File: src/rtl/user_stream_block_summer.sv
// user_stream_block_summer: reduces each BLOCK_LEN-word input block to one 64-bit sum or XOR result.
module user_stream_block_summer #(
    parameter int BLOCK_LEN = 16,
    parameter int CNT_W     = 16
) (
    input  logic        i_user_clk,
    input  logic        i_rst,
    input  logic        i_mode,
    input  logic        i_str_data_valid,
    output logic        o_str_ack,
    input  logic [63:0] i_str_data,
    output logic        o_str_data_valid,
    input  logic        i_str_ack,
    output logic [63:0] o_str_data,
    output logic [31:0] o_blk_count,
    output logic        o_busy
);
    typedef enum logic {ACCUM, EMIT} state_t;
    state_t            state;
    logic [63:0]       acc;
    logic [CNT_W-1:0]  count;
    logic              mode;
    logic              first, last, eff_mode;
    logic [63:0]       base, next_acc;
    assign o_str_ack = state == ACCUM;
    assign o_busy    = (count != '0) | (state == EMIT);
    assign first     = count == '0;
    assign last      = count == CNT_W'(BLOCK_LEN - 1);
    // Word 0 uses the live mode input; later words use the mode latched at word 0.
    assign eff_mode  = first ? i_mode : mode;
    assign base      = first ? '0 : acc;
    assign next_acc  = eff_mode ? base ^ i_str_data : base + i_str_data;
    always_ff @(posedge i_user_clk) begin
        if (i_rst) begin
            state            <= ACCUM;
            acc              <= '0;
            count            <= '0;
            mode             <= 1'b0;
            o_str_data       <= '0;
            o_str_data_valid <= 1'b0;
            o_blk_count      <= '0;
        end else if (state == ACCUM) begin
            if (i_str_data_valid) begin
                if (first) mode <= i_mode;
                if (last) begin
                    o_str_data       <= next_acc;
                    o_str_data_valid <= 1'b1;
                    acc              <= '0;
                    count            <= '0;
                    state            <= EMIT;
                end else begin
                    acc   <= next_acc;
                    count <= count + CNT_W'(1);
                end
            end
        end else if (i_str_ack) begin
            o_str_data_valid <= 1'b0;
            o_blk_count      <= o_blk_count + 32'd1;
            state            <= ACCUM;
        end
    end
endmodule

File: config.mk
export PLATFORM = asap7
export DESIGN_NAME = user_stream_block_summer
export DESIGN_NICKNAME = d
export VERILOG_FILES = /design/src/rtl/user_stream_block_summer.sv
export SDC_FILE = /design/constraint.sdc
export NUM_CORES = 1
export LEC_CHECK = 0
export BUFFER_PORTS_ARGS = -buffer_cell BUFx2_ASAP7_75t_R
export CORE_MARGIN = 0.5
export CORE_UTILIZATION = 55
export CORNER = BC
export DETAILED_ROUTE_END_ITERATION = 10
export GPL_TIMING_DRIVEN = 0
export PLACE_DENSITY = 0.8
export SLEW_MARGIN = 20
export SYNTH_ARGS = -nofsm -noshare
export SYNTH_HDL_FRONTEND = slang
export SYNTH_SLANG_ARGS = --single-unit
File: constraint.sdc
# times in ps, capacitances in fF
create_clock -name i_user_clk -period 370 [get_ports i_user_clk]
set_input_delay 92.5 -clock i_user_clk [delete_from_list [all_inputs] [get_ports i_user_clk]]
set_output_delay 92.5 -clock i_user_clk [all_outputs]
set_load 2 [all_outputs]
=== Word-level counts from Yosys, hierarchy flattened ===
Cells that the tools add are included.

* $add $sub $neg: 3
* Reduce and logical (&&, ||, !) cells: 8
* Multiplexer cells: 13
* Equality and inequality tests: 2
* Bitwise gates (word level): 3

{| class="wikitable"
|+ Operator list
! operator !! count
|-
| 64-bit 2-to-1 mux || 3
|-
| 64-bit adder || 1
|-
| 64-bit XOR || 1
|-
| 32-bit by 1-bit adder with 32-bit output (second input constant) || 1
|-
| 16-bit by 1-bit adder with 16-bit output (second input constant) || 1
|-
| 16-bit by 4-bit == test with 1-bit output (second input constant) || 1
|-
| 16-bit logical NOT || 1
|-
| 16-bit 2-to-1 mux || 1
|-
| 16-bit nonzero test || 1
|-
| 1-bit 2-to-1 mux || 9
|-
| 3-bit AND reduction || 2
|-
| 2-bit AND reduction || 2
|-
| 2-bit nonzero test || 2
|-
| 2-bit inequality test (second input constant) || 1
|-
| 1-bit NOT || 1
|-
| 1-bit bitwise OR || 1
|}

* Bits in registers: 179
* Output and inout port bits: 99

=== Longest topological paths before layout ===
Gate-level depths: netlist of run 1.

* Word-level depth: 5
* Gate-level depth with buffers: 14
* Depth with buffers taken out: 11

=== Worst setup path after synthesis of run 1 ===
No wires, ideal clock.

* Kind: input to register
* Start: input port i_str_ack
* End: register o_blk_count[31]
* Path buffers: 0
* Data required time: 355.0 ps
* Arrival: 394.6 ps
* Stages: 11
* Slack: -39.6 ps
* Cell sequence: INVx1 OR5x1 OR5x1 OR3x2 OR5x1 OR4x2 OR3x2 OR3x2 OR3x2 XNOR2x1 AND2x2

* Longest elaborated chain between the ends: 1

{| class="wikitable"
|+ RTL lines
! element !! RTL line !! RTL
|-
| start: declaration || 13 || <nowiki>input logic i_str_ack,</nowiki>
|-
| 2-bit AND reduction (no line) || -- ||
|-
| end signal: assignment || 58 || <nowiki>o_blk_count <= o_blk_count + 32'd1;</nowiki>
|-
| end: declaration || 15 || <nowiki>output logic [31:0] o_blk_count,</nowiki>
|}

No other way between the ends.
A chain may end at the register's enable or synchronous reset.

=== Worst setup path after layout of run 1 ===
* Start: register count[3]
* End: register o_str_data[48]

* Longest elaborated chain between the ends: 4

{| class="wikitable"
|+ RTL lines
! element !! RTL line !! RTL
|-
| start: declaration || 21 || <nowiki>logic [CNT_W-1:0] count;</nowiki>
|-
| start signal: assignment || 53 || <nowiki>count <= count + CNT_W'(1);</nowiki>
|-
| 16-bit logical NOT || 27 || <nowiki>assign first = count == '0;</nowiki>
|-
| 64-bit 2-to-1 mux || 31 || <nowiki>assign base = first ? '0 : acc;</nowiki>
|-
| 64-bit adder / 64-bit XOR (equally long branches) || 32 || <nowiki>assign next_acc = eff_mode ? base ^ i_str_data : base + i_str_data;</nowiki>
|-
| 64-bit 2-to-1 mux || 32 ||
|-
| end signal: assignment || 46 || <nowiki>o_str_data <= next_acc;</nowiki>
|-
| end: declaration || 14 || <nowiki>output logic [63:0] o_str_data,</nowiki>
|}

Several ways; a longest one is shown, not always the timed one.

==> results of run 1 <==
-- state kept, by name, indices dropped and copies added, names as in the netlist --
name	flops
o_blk_count	32
o_str_data_valid	1
acc	64
o_str_data	64
mode	1
count	16
state	1
-- Yosys cell counts (all sizes together) (39+ instances only) --
master  instances
XNOR2          67
OAI22          61
AND3           80
OA211          67
NOR2           39
BUF            92
OAI21          79
NAND2         131
DFFHQN        179
INV           187
OR2            52
AO21          125
OR3           105
AND2          184
-- critical path: cells and delay by family (launching register included) --
kind	cells	cell delay (ps)
AOI/OAI and AO/OA	4	71
buffers and inverters	6	106
DFF	1	41
and+or+nand+nor	7	146
-- power breakdown --
| part | switching, mW | internal, mW | leakage, nW |
|---|---|---|---|
| sequential | 0.0276 | 0.758 | 29.4 |
| combinational | 0.412 | 0.329 | 149 |
| clock | 0.351 | 0.431 | 6.21 |
-- cells by family after synthesis --
logic type | synth area share, %
and+or+nand+nor | 28.7
DFF | 24.1
adders and majority gates | 2.24
AOI/OAI and AO/OA | 31.4
xor gates and xnor gates | 6.60
buffers and inverters | 6.94
-- final timing paths --
path | endpoint | depth (start not counted)
max | o_str_data[48]$_SDFFE_PP0P_ | 17
min | o_str_data[16]$_SDFFE_PP0P_ | 1
max reg2reg | o_str_data[48]$_SDFFE_PP0P_ | 17
min reg2reg | o_str_data[16]$_SDFFE_PP0P_ | 1
-- layout make-up --
class | count | area, µm²
Multi-Input combinational cell | 1362 | 152
Fill cell | 1964 | 132
Sequential cell | 179 | 52.2
Timing Repair Buffer | 292 | 24.3
Buffer | 91 | 8.94
Inverter | 187 | 8.24
Clock buffer | 21 | 5.12
Tap cell | 146 | 4.26
Clock inverter | 10 | 2.33
-- repair_timing --
action,in CTS,in global routing
gates cloned,1,1
pin swaps,98,105
gates resized for setup,88,33
endpoints found under the setup margin,119,93
setup buffers,77,53
-- stage by stage --
| stage | power, mW | util (%) | setup slack (ps) | TNS, ps | std cells |
|---|---|---|---|---|---|
| after floorplan | 1.32 | - | -28.7 | -56.6 | 1820 |
| after global placement | 1.43 | 59.9 | -62.5 | -3815 | 2126 |
| after detailed placement | 1.44 | 59.9 | -64.4 | -4027 | 2126 |
| after CTS | 2.25 | 64.5 | -11.5 | -234 | 2235 |
| after global routing | 2.35 | 66.2 | -26.7 | -1079 | 2288 |
| final | 2.31 | 66.2 | -26.2 | -1004 | 2288 |
-- per-layer routing --
metal	track usage (%)	routed length, µm	share of wire [%]
M3	35.1	3080	47
M7	0	0	0
M2	39.3	2000	31
M5	4.34	253	3.9
M6	0	4	0.062
M4	6.37	1150	18
==> out/results.txt, run 1 <==
outcome -> complete, but fails checks
failing checks -> setup timing
root buf cell -> BUFx4
GPL Wtd Cong -> 0.693
clock sink count -> 179
reg-to-reg slack, setup -> -26 ps
Synth top area share -> 24.1%
Critical Path Source Type -> register
critical path's slowest cell -> DFFHQNx1
cts hold-fix bufs -> 0
Max Cap Viol -> 0
clock latency on the worst-skew pair -> 72 ps
initial core utilization -> 55.6%
synthesized cell area -> 216 µm²
Static Leak -> 184 nW
synthesized instance count -> 1820
clock skew -> 8.12 ps
post-synth top area cell -> DFFHQNx1
post-synthesis cell type count -> 45
die area -> 434 µm²
origin of the critical flop-to-flop path -> count[3]$_SDFFE_PP0P_
worst slew pin tran -> 75.7 ps
Syn. warnings -> 1
commonest cells after routing, fill and taps aside -> 227 x BUFx2, 186 x INVx1, 178 x DFFHQNx1
IO Pins -> 168
VDD IR max -> 3570 µV
HP Class -> register to register
Core Box Area -> 390 µm²
Setup crit start -> count[3]$_SDFFE_PP0P_
Final period util -> 107%
gr usage total -> 17.4%
Synth area leaders -> DFFHQNx1 24%, AND2x2 7.4%, NAND2x1 5.3%, AO21x1 5.1%, XNOR2x2 4.9%
CP max FO -> 8
fin. max-slew vios -> 0
register area share after synthesis -> 24.1%
H-Tree Depth -> 4
FP Rows -> 73
Max Clk Rate -> 2520 MHz
total gr overflow -> 0
Worst Setup Slack, final -> -26.2 ps
TritonCTS buffer count -> 17
Final Setup Violations -> 81
design area -> 258 µm²
Hold Vio Cnt, Final -> 0
clock-pin slew on the worst setup and hold paths -> 18 ps
largest net degree at the start of global routing -> 19
count of nets after finishing -> 2199
crit end category -> register
CP peak stage delay -> 41 ps
CTS Buffer Depth -> 2
Total Wirelength -> 6.49 mm
First-pass DRT Iterations -> 4
Worst Path Required -> 429 ps
min cycle time layout -> 396 ps
Vias -> 19700
TritonCTS clock tree -> done
vias in the first global route -> 16800
Final ANT Viol Nets -> 0
Post-synth ARST share -> 0%
worst hold margin -> 35.7 ps
number of port buffers -> 160
commonest non-fill, non-tap cell in the layout -> BUFx2
CP cell instances -> AND4x2 -> AND4x2 -> BUFx6f -> BUFx12f -> BUFx12f -> OAI21x1 -> NAND2x1 -> BUFx3 -> AND5x1 -> AO22x2 -> BUFx3 -> NAND3x1 -> AO21x1 -> AOI211x1 -> BUFx3 -> OR3x1 -> AND3x1
hold path start -> o_str_data[16]$_SDFFE_PP0P_
drt drc -> 0
kind of critical path -> register to register
Vias/cell -> 8.63
Die Ht -> 20.8 µm
worst path arrival time -> 455 ps
unrepaired setup endpoints after global routing -> true
first-pass GRT wire length -> 9.30 mm
share of post-route cells with drive strength above 1 -> 45.7%
die width -> 20.8 µm
syn_nets -> 1889
Syn Area/Cell -> 0.119 µm²
placed instance area -> 233 µm²
first-iteration detailed-routing DRC count -> 534
register bit total from synthesis -> 179
CP most frequent cell -> BUFx3
PwrDens -> 8960 nW/µm²
n_diodes -> 0
Synth Flop Type -> DFFHQNx1
drt wl/cell -> 2.83 µm
DP Wirelength -> 4.83 mm
relative slew slack -> 76.4%
area delta synth->final -> 19.1%
(Power assumes the default switching activity.)
==> inputs of run 2 (changes only) <==
- CELL_PAD_IN_SITES_DETAIL_PLACEMENT: default -> 0
- CELL_PAD_IN_SITES_GLOBAL_PLACEMENT: default -> 1
- CORE_UTILIZATION: 55 -> 43
- PLACE_DENSITY: 0.8 -> default
- PLACE_DENSITY_LB_ADDON: default -> 0.1
==> run 2 against run 1 <==
Net effect:
- the flow still finishes with violations (setup timing)
- count of clock-buffer cells in the layout is 1 lower
- via count down 2.3%
- total power grew 3.0%
- die area grew 26%
- fmax decreased by 0.27%
- sequential share of layout area is 0.32 points higher
- register-to-register slack barely moved
- hold slack worse by 0.14 ps
- clock power up 12%
- critical path depth decreased by 2
- global-route usage is 2.1 points lower
- critical path type unchanged
- largest cell class unchanged
==> out/results.txt, run 2 (same netlist as run 1, synthesis figures left out) <==
Pwr Total -> 2.38 mW (+3.0%)
total negative slack -> -1184 ps (-180 ps)
commonest cells after routing, fill and taps aside -> 229 x BUFx2, 186 x INVx1, 178 x DFFHQNx1
relative slew slack -> 75.0% (-1.4 points)
First-pass DRT Iterations -> 7 (+3)
Vias -> 19300 (-2.3%)
root buf cell -> BUFx8
TritonCTS buffer count -> 17 (unchanged)
placed instance area -> 234 µm² (+0.22%)
Final period util -> 107% (+0.29 points)
first-pass GRT wire length -> 10.1 mm (+8.8%)
commonest non-fill, non-tap cell in the layout -> BUFx2
FP Rows -> 82 (+12%)
CP cell instances -> AND4x1 -> AND4x2 -> BUFx6f -> BUFx12f -> BUFx12f -> OAI21x1 -> AOI22x1 -> AND2x2 -> AOI221x1 -> BUFx3 -> NAND2x1 -> AO211x2 -> AO32x1 -> XNOR2x2 -> AOI211x1
Vias/cell -> 8.51 (-1.4%)
pre-CTS WS -> -75.5 ps (-11.1 ps)
area delta synth->final -> 17.2%
drt drc -> 0 (unchanged)
clock-pin slew on the worst setup and hold paths -> 15 ps (-3 ps)
die width -> 23.4 µm (+12%)
Max Clk Rate -> 2520 MHz (-0.27%)
count of nets after finishing -> 2159 (-1.8%)
buffers plus inverters on the worst setup path -> 4 (-2)
Routed M3 length -> 3.30 mm (+7.2%)
drt wl/cell -> 3.16 µm (+12%)
M2 Wirelength -> 2.81 mm (+41%)
DP Wirelength -> 5.51 mm (+14%)
die area -> 549 µm² (+26%)
initial core utilization -> 43.7% (-12 points)
Worst Setup Slack, final -> -27.3 ps (-1.08 ps)
fin. max-slew vios -> 0 (unchanged)
design area -> 254 µm² (-1.6%)
clock sink count -> 179 (unchanged)
Largest regs -> acc: 64 flops, o_str_data: 64 flops, o_blk_count: 32 flops
Hold Vio Cnt, Final -> 0 (unchanged)
failing checks -> setup timing
Final ANT Viol Nets -> 0 (unchanged)
Final Non-Filler Cells -> 2267 (-0.92%)
worst path arrival time -> 445 ps (-11 ps)
Worst Path Required -> 417 ps (-12 ps)
CP max FO -> 8 (unchanged)
vias in the first global route -> 16500 (-1.8%)
n_diodes -> 0 (unchanged)
Static Leak -> 180 nW (-2.3%)
CP peak stage delay -> 45 ps (+4 ps)
TritonCTS clock tree -> done
Final Setup Violations -> 85 (+4.9%)
crit end category -> register
GPL Wtd Cong -> 0.652 (-6.0%)
critical path's slowest cell -> DFFHQNx1
Max Cap Viol -> 0 (unchanged)
first-iteration detailed-routing DRC count -> 434 (-19%)
PwrDens -> 9380 nW/µm² (+4.6%)
min cycle time layout -> 397 ps (+1.08 ps)
largest net degree at the start of global routing -> 19 (unchanged)
VDD IR max -> 4910 µV (+38%)
Total Wirelength -> 7.17 mm (+11%)
H-Tree Depth -> 4 (unchanged)
kind of critical path -> register to register
gr usage total -> 15.4% (-2.1 points)
fill count -> 2834 (+44%)
IO Pins -> 168 (unchanged)
M4 wire len -> 811 µm (-30%)
unrepaired setup endpoints after global routing -> true
Critical Path Source Type -> register
CP most frequent cell -> BUFx12f
clock skew -> 7.10 ps (-1.01 ps)
Placed Cells -> 2144 (+0.85%)
Die Ht -> 23.4 µm (+12%)
worst slew pin tran -> 80.1 ps (+4.46 ps)
CTS Buffer Depth -> 2 (unchanged)
number of port buffers -> 160 (unchanged)
clock latency on the worst-skew pair -> 65 ps (-7 ps)
outcome -> complete, but fails checks
share of post-route cells with drive strength above 1 -> 44.3% (-1.4 points)
Core Box Area -> 495 µm² (+27%)
cts hold-fix bufs -> 0 (unchanged)
CP top delay family -> compound AO/OA/AOI/OAI gates
total gr overflow -> 0 (unchanged)
HP Class -> register to register
run 2: changes by cell type in the layout (fill, tap and decap cells not counted), sizes merged:
cell / previous run / this run
INV: 192 / 197
CKINVDC: 5 / 2
BUF: 404 / 363
run 2: layout make-up:
cell class                      count  area [µm²]  area share [%]
Tap cell                          164        4.78            1.88
Clock buffer                       20        5.89            2.32
Multi-Input combinational cell   1362         152            59.7
Sequential cell                   179        52.2            20.6
Buffer                             91        8.94            3.52
Timing Repair Buffer              252        20.2            7.95
Clock inverter                     12        1.94           0.764
Inverter                          187        8.24            3.25
run 2: worst paths after layout:
check / startpoint / to / slack [ps] / cells past startpoint
worst min register to register: o_str_data[11]$_SDFFE_PP0P_ / o_str_data[11]$_SDFFE_PP0P_ / 36 / 1
worst max-delay path: count[8]$_SDFFE_PP0P_ / o_str_data[45]$_SDFFE_PP0P_ / -27 / 15
worst min-delay path: o_str_data[11]$_SDFFE_PP0P_ / o_str_data[11]$_SDFFE_PP0P_ / 36 / 1
worst max register to register: count[8]$_SDFFE_PP0P_ / o_str_data[45]$_SDFFE_PP0P_ / -27 / 15
run 2: repair_timing:
item | 4_1_cts | 5_1_grt
endpoints found under the setup margin | 127 | 113
cloned | 1 | 1
setup buffers | 58 | 32
pin swaps | 100 | 103
resized for setup | 69 | 24
run 2: power breakdown:
group / switching, mW / internal, mW / total (mW)
Combinational: 0.410 / 0.304 / 0.714
Sequential: 0.0274 / 0.760 / 0.788
Clock: 0.386 / 0.491 / 0.877
run 2: metal layers:
layer	track usage (%)	up-vias	share of wire, %
M7	0	-	0
M1	-	7019	-
M2	36.9	10700	39
M3	29.8	1383	46
M5	3.68	4	3.4
M4	4.66	213	11
M6	0	0	0.014
run 2: stage by stage:
stage	hold slack, ps	util, %
4_1_cts	36.0	50.4
2_1_floorplan	34.4	-
3_5_place_dp	35.4	47.2
5_1_grt	36.7	51.3
6_report	35.6	51.3
3_3_place_gp	35.3	47.2
run 2: worst register-to-register path, stage delays in order (launching register included):
cell and delay (ps):
DFFHQNx1 45, AND4x1 28, AND4x2 31, BUFx6f 20, BUFx12f 24, BUFx12f 25
OAI21x1 19, AOI22x1 22, AND2x2 19, AOI221x1 20, BUFx3 23, NAND2x1 9
AO211x2 28, AO32x1 27, XNOR2x2 31, AOI211x1 11
==> inputs of run 3 (changes only) <==
- ABC_AREA: default -> 1
==> run 3 against run 2 <==
Net effect:
- the flow now finishes without violations
- critical path depth is 3 higher
- sequential cell count did not move
- final cell count increased by 22%
- cell area increased by 14%
- fmax increased by 9.8%
- setup slack gained 35 ps
- register-to-register slack better by 35 ps
- synthesized area is 14% higher
- non-clock buffer count is 1 lower
- first-iteration DRC count down 62%
- die area grew 14%
==> out/results.txt, run 3 <==
count of nets after finishing -> 2636 (+22%)
cts hold-fix bufs -> 0 (unchanged)
VDD IR max -> 5180 µV (+5.4%)
min cycle time layout -> 362 ps (-35.4 ps)
CP cell instances -> NAND2x1 -> NOR2x1 -> NAND2x2 -> INVx5 -> NAND2x2 -> BUFx6f -> NAND2x1 -> XOR2x2 -> NOR2x1 -> NAND2x1 -> NOR2x1 -> NAND2x2 -> AOI21x1 -> OAI21x1 -> OAI21x1 -> NOR2x1 -> OAI21x1 -> AOI21x1
list of most frequent post-synthesis cells -> 443 x INVx1, 301 x OAI21x1, 283 x NOR2x1
HP Class -> register to register
cell with the most instances after synthesis -> INVx1
largest net degree at the start of global routing -> 19 (unchanged)
Vias/cell -> 7.17 (-16%)
reg2reg path depth -> 18 (+3)
H-Tree Depth -> 4 (unchanged)
Die Ht -> 25.0 µm (+6.6%)
commonest non-fill, non-tap cell in the layout -> INVx1
TritonCTS clock tree -> done
outcome -> finished clean
total gr overflow -> 0 (unchanged)
Critical Path Source Type -> register
reg-to-reg slack, setup -> 8 ps (+35 ps)
worst hold margin -> 34.9 ps (-0.620 ps)
number of port buffers -> 166 (+3.8%)
clock-pin slew on the worst setup and hold paths -> 13 ps (-2 ps)
Max Clk Rate -> 2760 MHz (+9.8%)
post-synthesis adder-cell area fraction -> 0.0530% (-2.2 points)
compound-gate portion of the synthesized area -> 31.9% (+0.55 points)
crit end category -> register
IO Pins -> 168 (unchanged)
drt wl/cell -> 2.57 µm (-19%)
Hold Vio Cnt, Final -> 0 (unchanged)
origin of the critical flop-to-flop path -> count[7]$_SDFFE_PP0P_
clock skew -> 15.1 ps (+7.99 ps)
die width -> 25.0 µm (+6.6%)
Synth area leaders -> DFFHQNx1 21%, OAI21x1 14%, AOI21x1 10%, NOR2x1 10%, NAND2x1 8.9%
register area share after synthesis -> 21.1% (-3.0 points)
synthesized cell area -> 247 µm² (+14%)
Final Setup Violations -> 0 (-100%)
First-pass DRT Iterations -> 4 (-3)
CTS Buffer Depth -> 2 (unchanged)
DP Wirelength -> 5.83 mm (+5.8%)
root buf cell -> BUFx8
Synth top area share -> 21.1% (-3.0 points)
xor/xnor share of the synthesized area -> 7.55% (+0.95 points)
design area -> 290 µm² (+14%)
M4 wire len -> 602 µm (-26%)
synthesized instance count -> 2267 (+25%)
Syn. warnings -> 1 (unchanged)
final core occ -> 50.9% (-0.33 points)
PwrDens -> 8410 nW/µm² (-10%)
TritonCTS buffer count -> 17 (unchanged)
Setup crit start -> count[7]$_SDFFE_PP0P_
first-iteration detailed-routing DRC count -> 165 (-62%)
Largest regs -> acc: 64 flops, o_str_data: 64 flops, o_blk_count: 32 flops
Syn Area/Cell -> 0.109 µm² (-8.3%)
hold path start -> o_str_data[51]$_SDFFE_PP0P_
first-pass GRT wire length -> 10.2 mm (+0.92%)
FP Rows -> 88 (+7.3%)
critical path's slowest cell -> DFFHQNx1
initial core utilization -> 43.5% (-0.22 points)
clock latency on the worst-skew pair -> 72 ps (+7 ps)
clock sink count -> 179 (unchanged)
Max Cap Viol -> 0 (unchanged)
placed instance area -> 265 µm² (+13%)
worst path arrival time -> 411 ps (-34 ps)
fin. max-slew vios -> 0 (unchanged)
area delta synth->final -> 17.1%
Final ANT Viol Nets -> 0 (unchanged)
Pwr Total -> 2.44 mW (+2.4%)
Core Box Area -> 568 µm² (+15%)
Simple-Gate Fraction of Synth Area -> 29.1% (+0.38 points)
unrepaired setup endpoints after global routing -> true
Synth Flop Type -> DFFHQNx1
Hold Path Sink -> o_str_data[51]$_SDFFE_PP0P_
die area -> 624 µm² (+14%)
relative slew slack -> 71.5% (-3.5 points)
Total Wirelength -> 7.09 mm (-1.0%)
GPL Wtd Cong -> 0.629 (-3.5%)
CP most frequent cell -> NOR2x1
vias in the first global route -> 17500 (+6.0%)
register bit total from synthesis -> 179 (unchanged)
CP peak stage delay -> 40 ps (-5 ps)
Worst Path Required -> 419 ps (+2 ps)
Routed M3 length -> 3.60 mm (+9.1%)
worst slew pin tran -> 91.2 ps (+11.1 ps)
kind of critical path -> register to register
reg2reg end -> acc[63]$_SDFFE_PP0P_
Static Leak -> 194 nW (+7.7%)
hold path depth -> 1 (unchanged)
commonest cells after routing, fill and taps aside -> 433 x INVx1, 301 x OAI21x1, 266 x NOR2x1
drt drc -> 0 (unchanged)
post-synthesis cell type count -> 39 (-13%)
M2 Wirelength -> 2.76 mm (-1.7%)
Post-synth ARST share -> 0% (unchanged)
main combinational cell family by area after synthesis -> compound AO/OA/AOI/OAI gates
total negative slack -> 0 ps (+1184 ps)
post-synth top area cell -> DFFHQNx1
CP max FO -> 8 (unchanged)
Final period util -> 97.8% (-9.6 points)
n_diodes -> 0 (unchanged)
syn_nets -> 2336 (+24%)
Vias -> 19800 (+2.5%)
gr usage total -> 13.7% (-1.7 points)
share of post-route cells with drive strength above 1 -> 29.6% (-15 points)
run 3: cell types whose count changed after synthesis, moves of 73 or more:
cell     previous run  this run
AND2x2            184        87
AOI21x1            31       220
OAI21x1            79       301
NOR2x1             39       283
OR3x1              99         6
NAND2x1           131       251
INVx1             187       443
XOR2x2             22        95
run 3: worst max-delay path by stage:
stage and to:
6_report acc[63]$_SDFFE_PP0P_, 4_1_cts o_busy, 5_1_grt o_busy, 2_1_floorplan acc[49]$_SDFFE_PP0P_
3_3_place_gp acc[26]$_SDFFE_PP0P_, 3_5_place_dp acc[26]$_SDFFE_PP0P_
run 3: per-layer routing:
metal / global-route usage [%] / share of wire [%]
M2: 31.3 / 39
M3: 28.9 / 51
M4: 3.77 / 8.5
M5: 2.46 / 1.8
M6: 0 / 0
M7: 0 / 0
run 3: what timing repair did:
action,in CTS,in global routing
resized for setup,23,90
setup buffers,29,84
cloned,0,2
pin swaps,27,145
endpoints found under the setup margin,106,78
run 3: through the flow:
stage | setup slack [ps] | std cells
detailed placement | -43.1 | 2609
global route | -4.25 | 2756
floorplan | 31.5 | 2267
finish | 8.12 | 2756
global placement | -43.2 | 2609
CTS | -8.26 | 2670
run 3: cell type report:
class	instances	area, µm²
Fill cell	3253	279
Inverter	454	20.2
Clock inverter	11	2.77
Clock buffer	21	6.33
Multi-Input combinational cell	1573	174
Sequential cell	179	52.2
Timing Repair Buffer	281	23.0
Buffer	61	6.21
Tap cell	176	5.13
run 3: where the power goes:
part / internal, mW / total [mW] / switching (mW)
clock: 0.531 / 0.914 / 0.383
sequential: 0.758 / 0.778 / 0.0195
combinational: 0.289 / 0.743 / 0.454
total: 1.58 / 2.44 / 0.856
run 3: cell families after synthesis:
kind of cell / count (synthesis)
flops: 179
xor+xnor: 116
simple gates: 768
fa+ha+maj: 1
compound gates: 688
buf+inv: 515
run 3: critical path: cells and delay by family, from the launching register on:
family / cells / cell delay [ps]
flip-flops: 1 / 40
AO/OA/AOI/OAI: 5 / 59
XOR/XNOR: 1 / 32
AND/OR/NAND/NOR: 10 / 169
buffers and inverters: 2 / 29
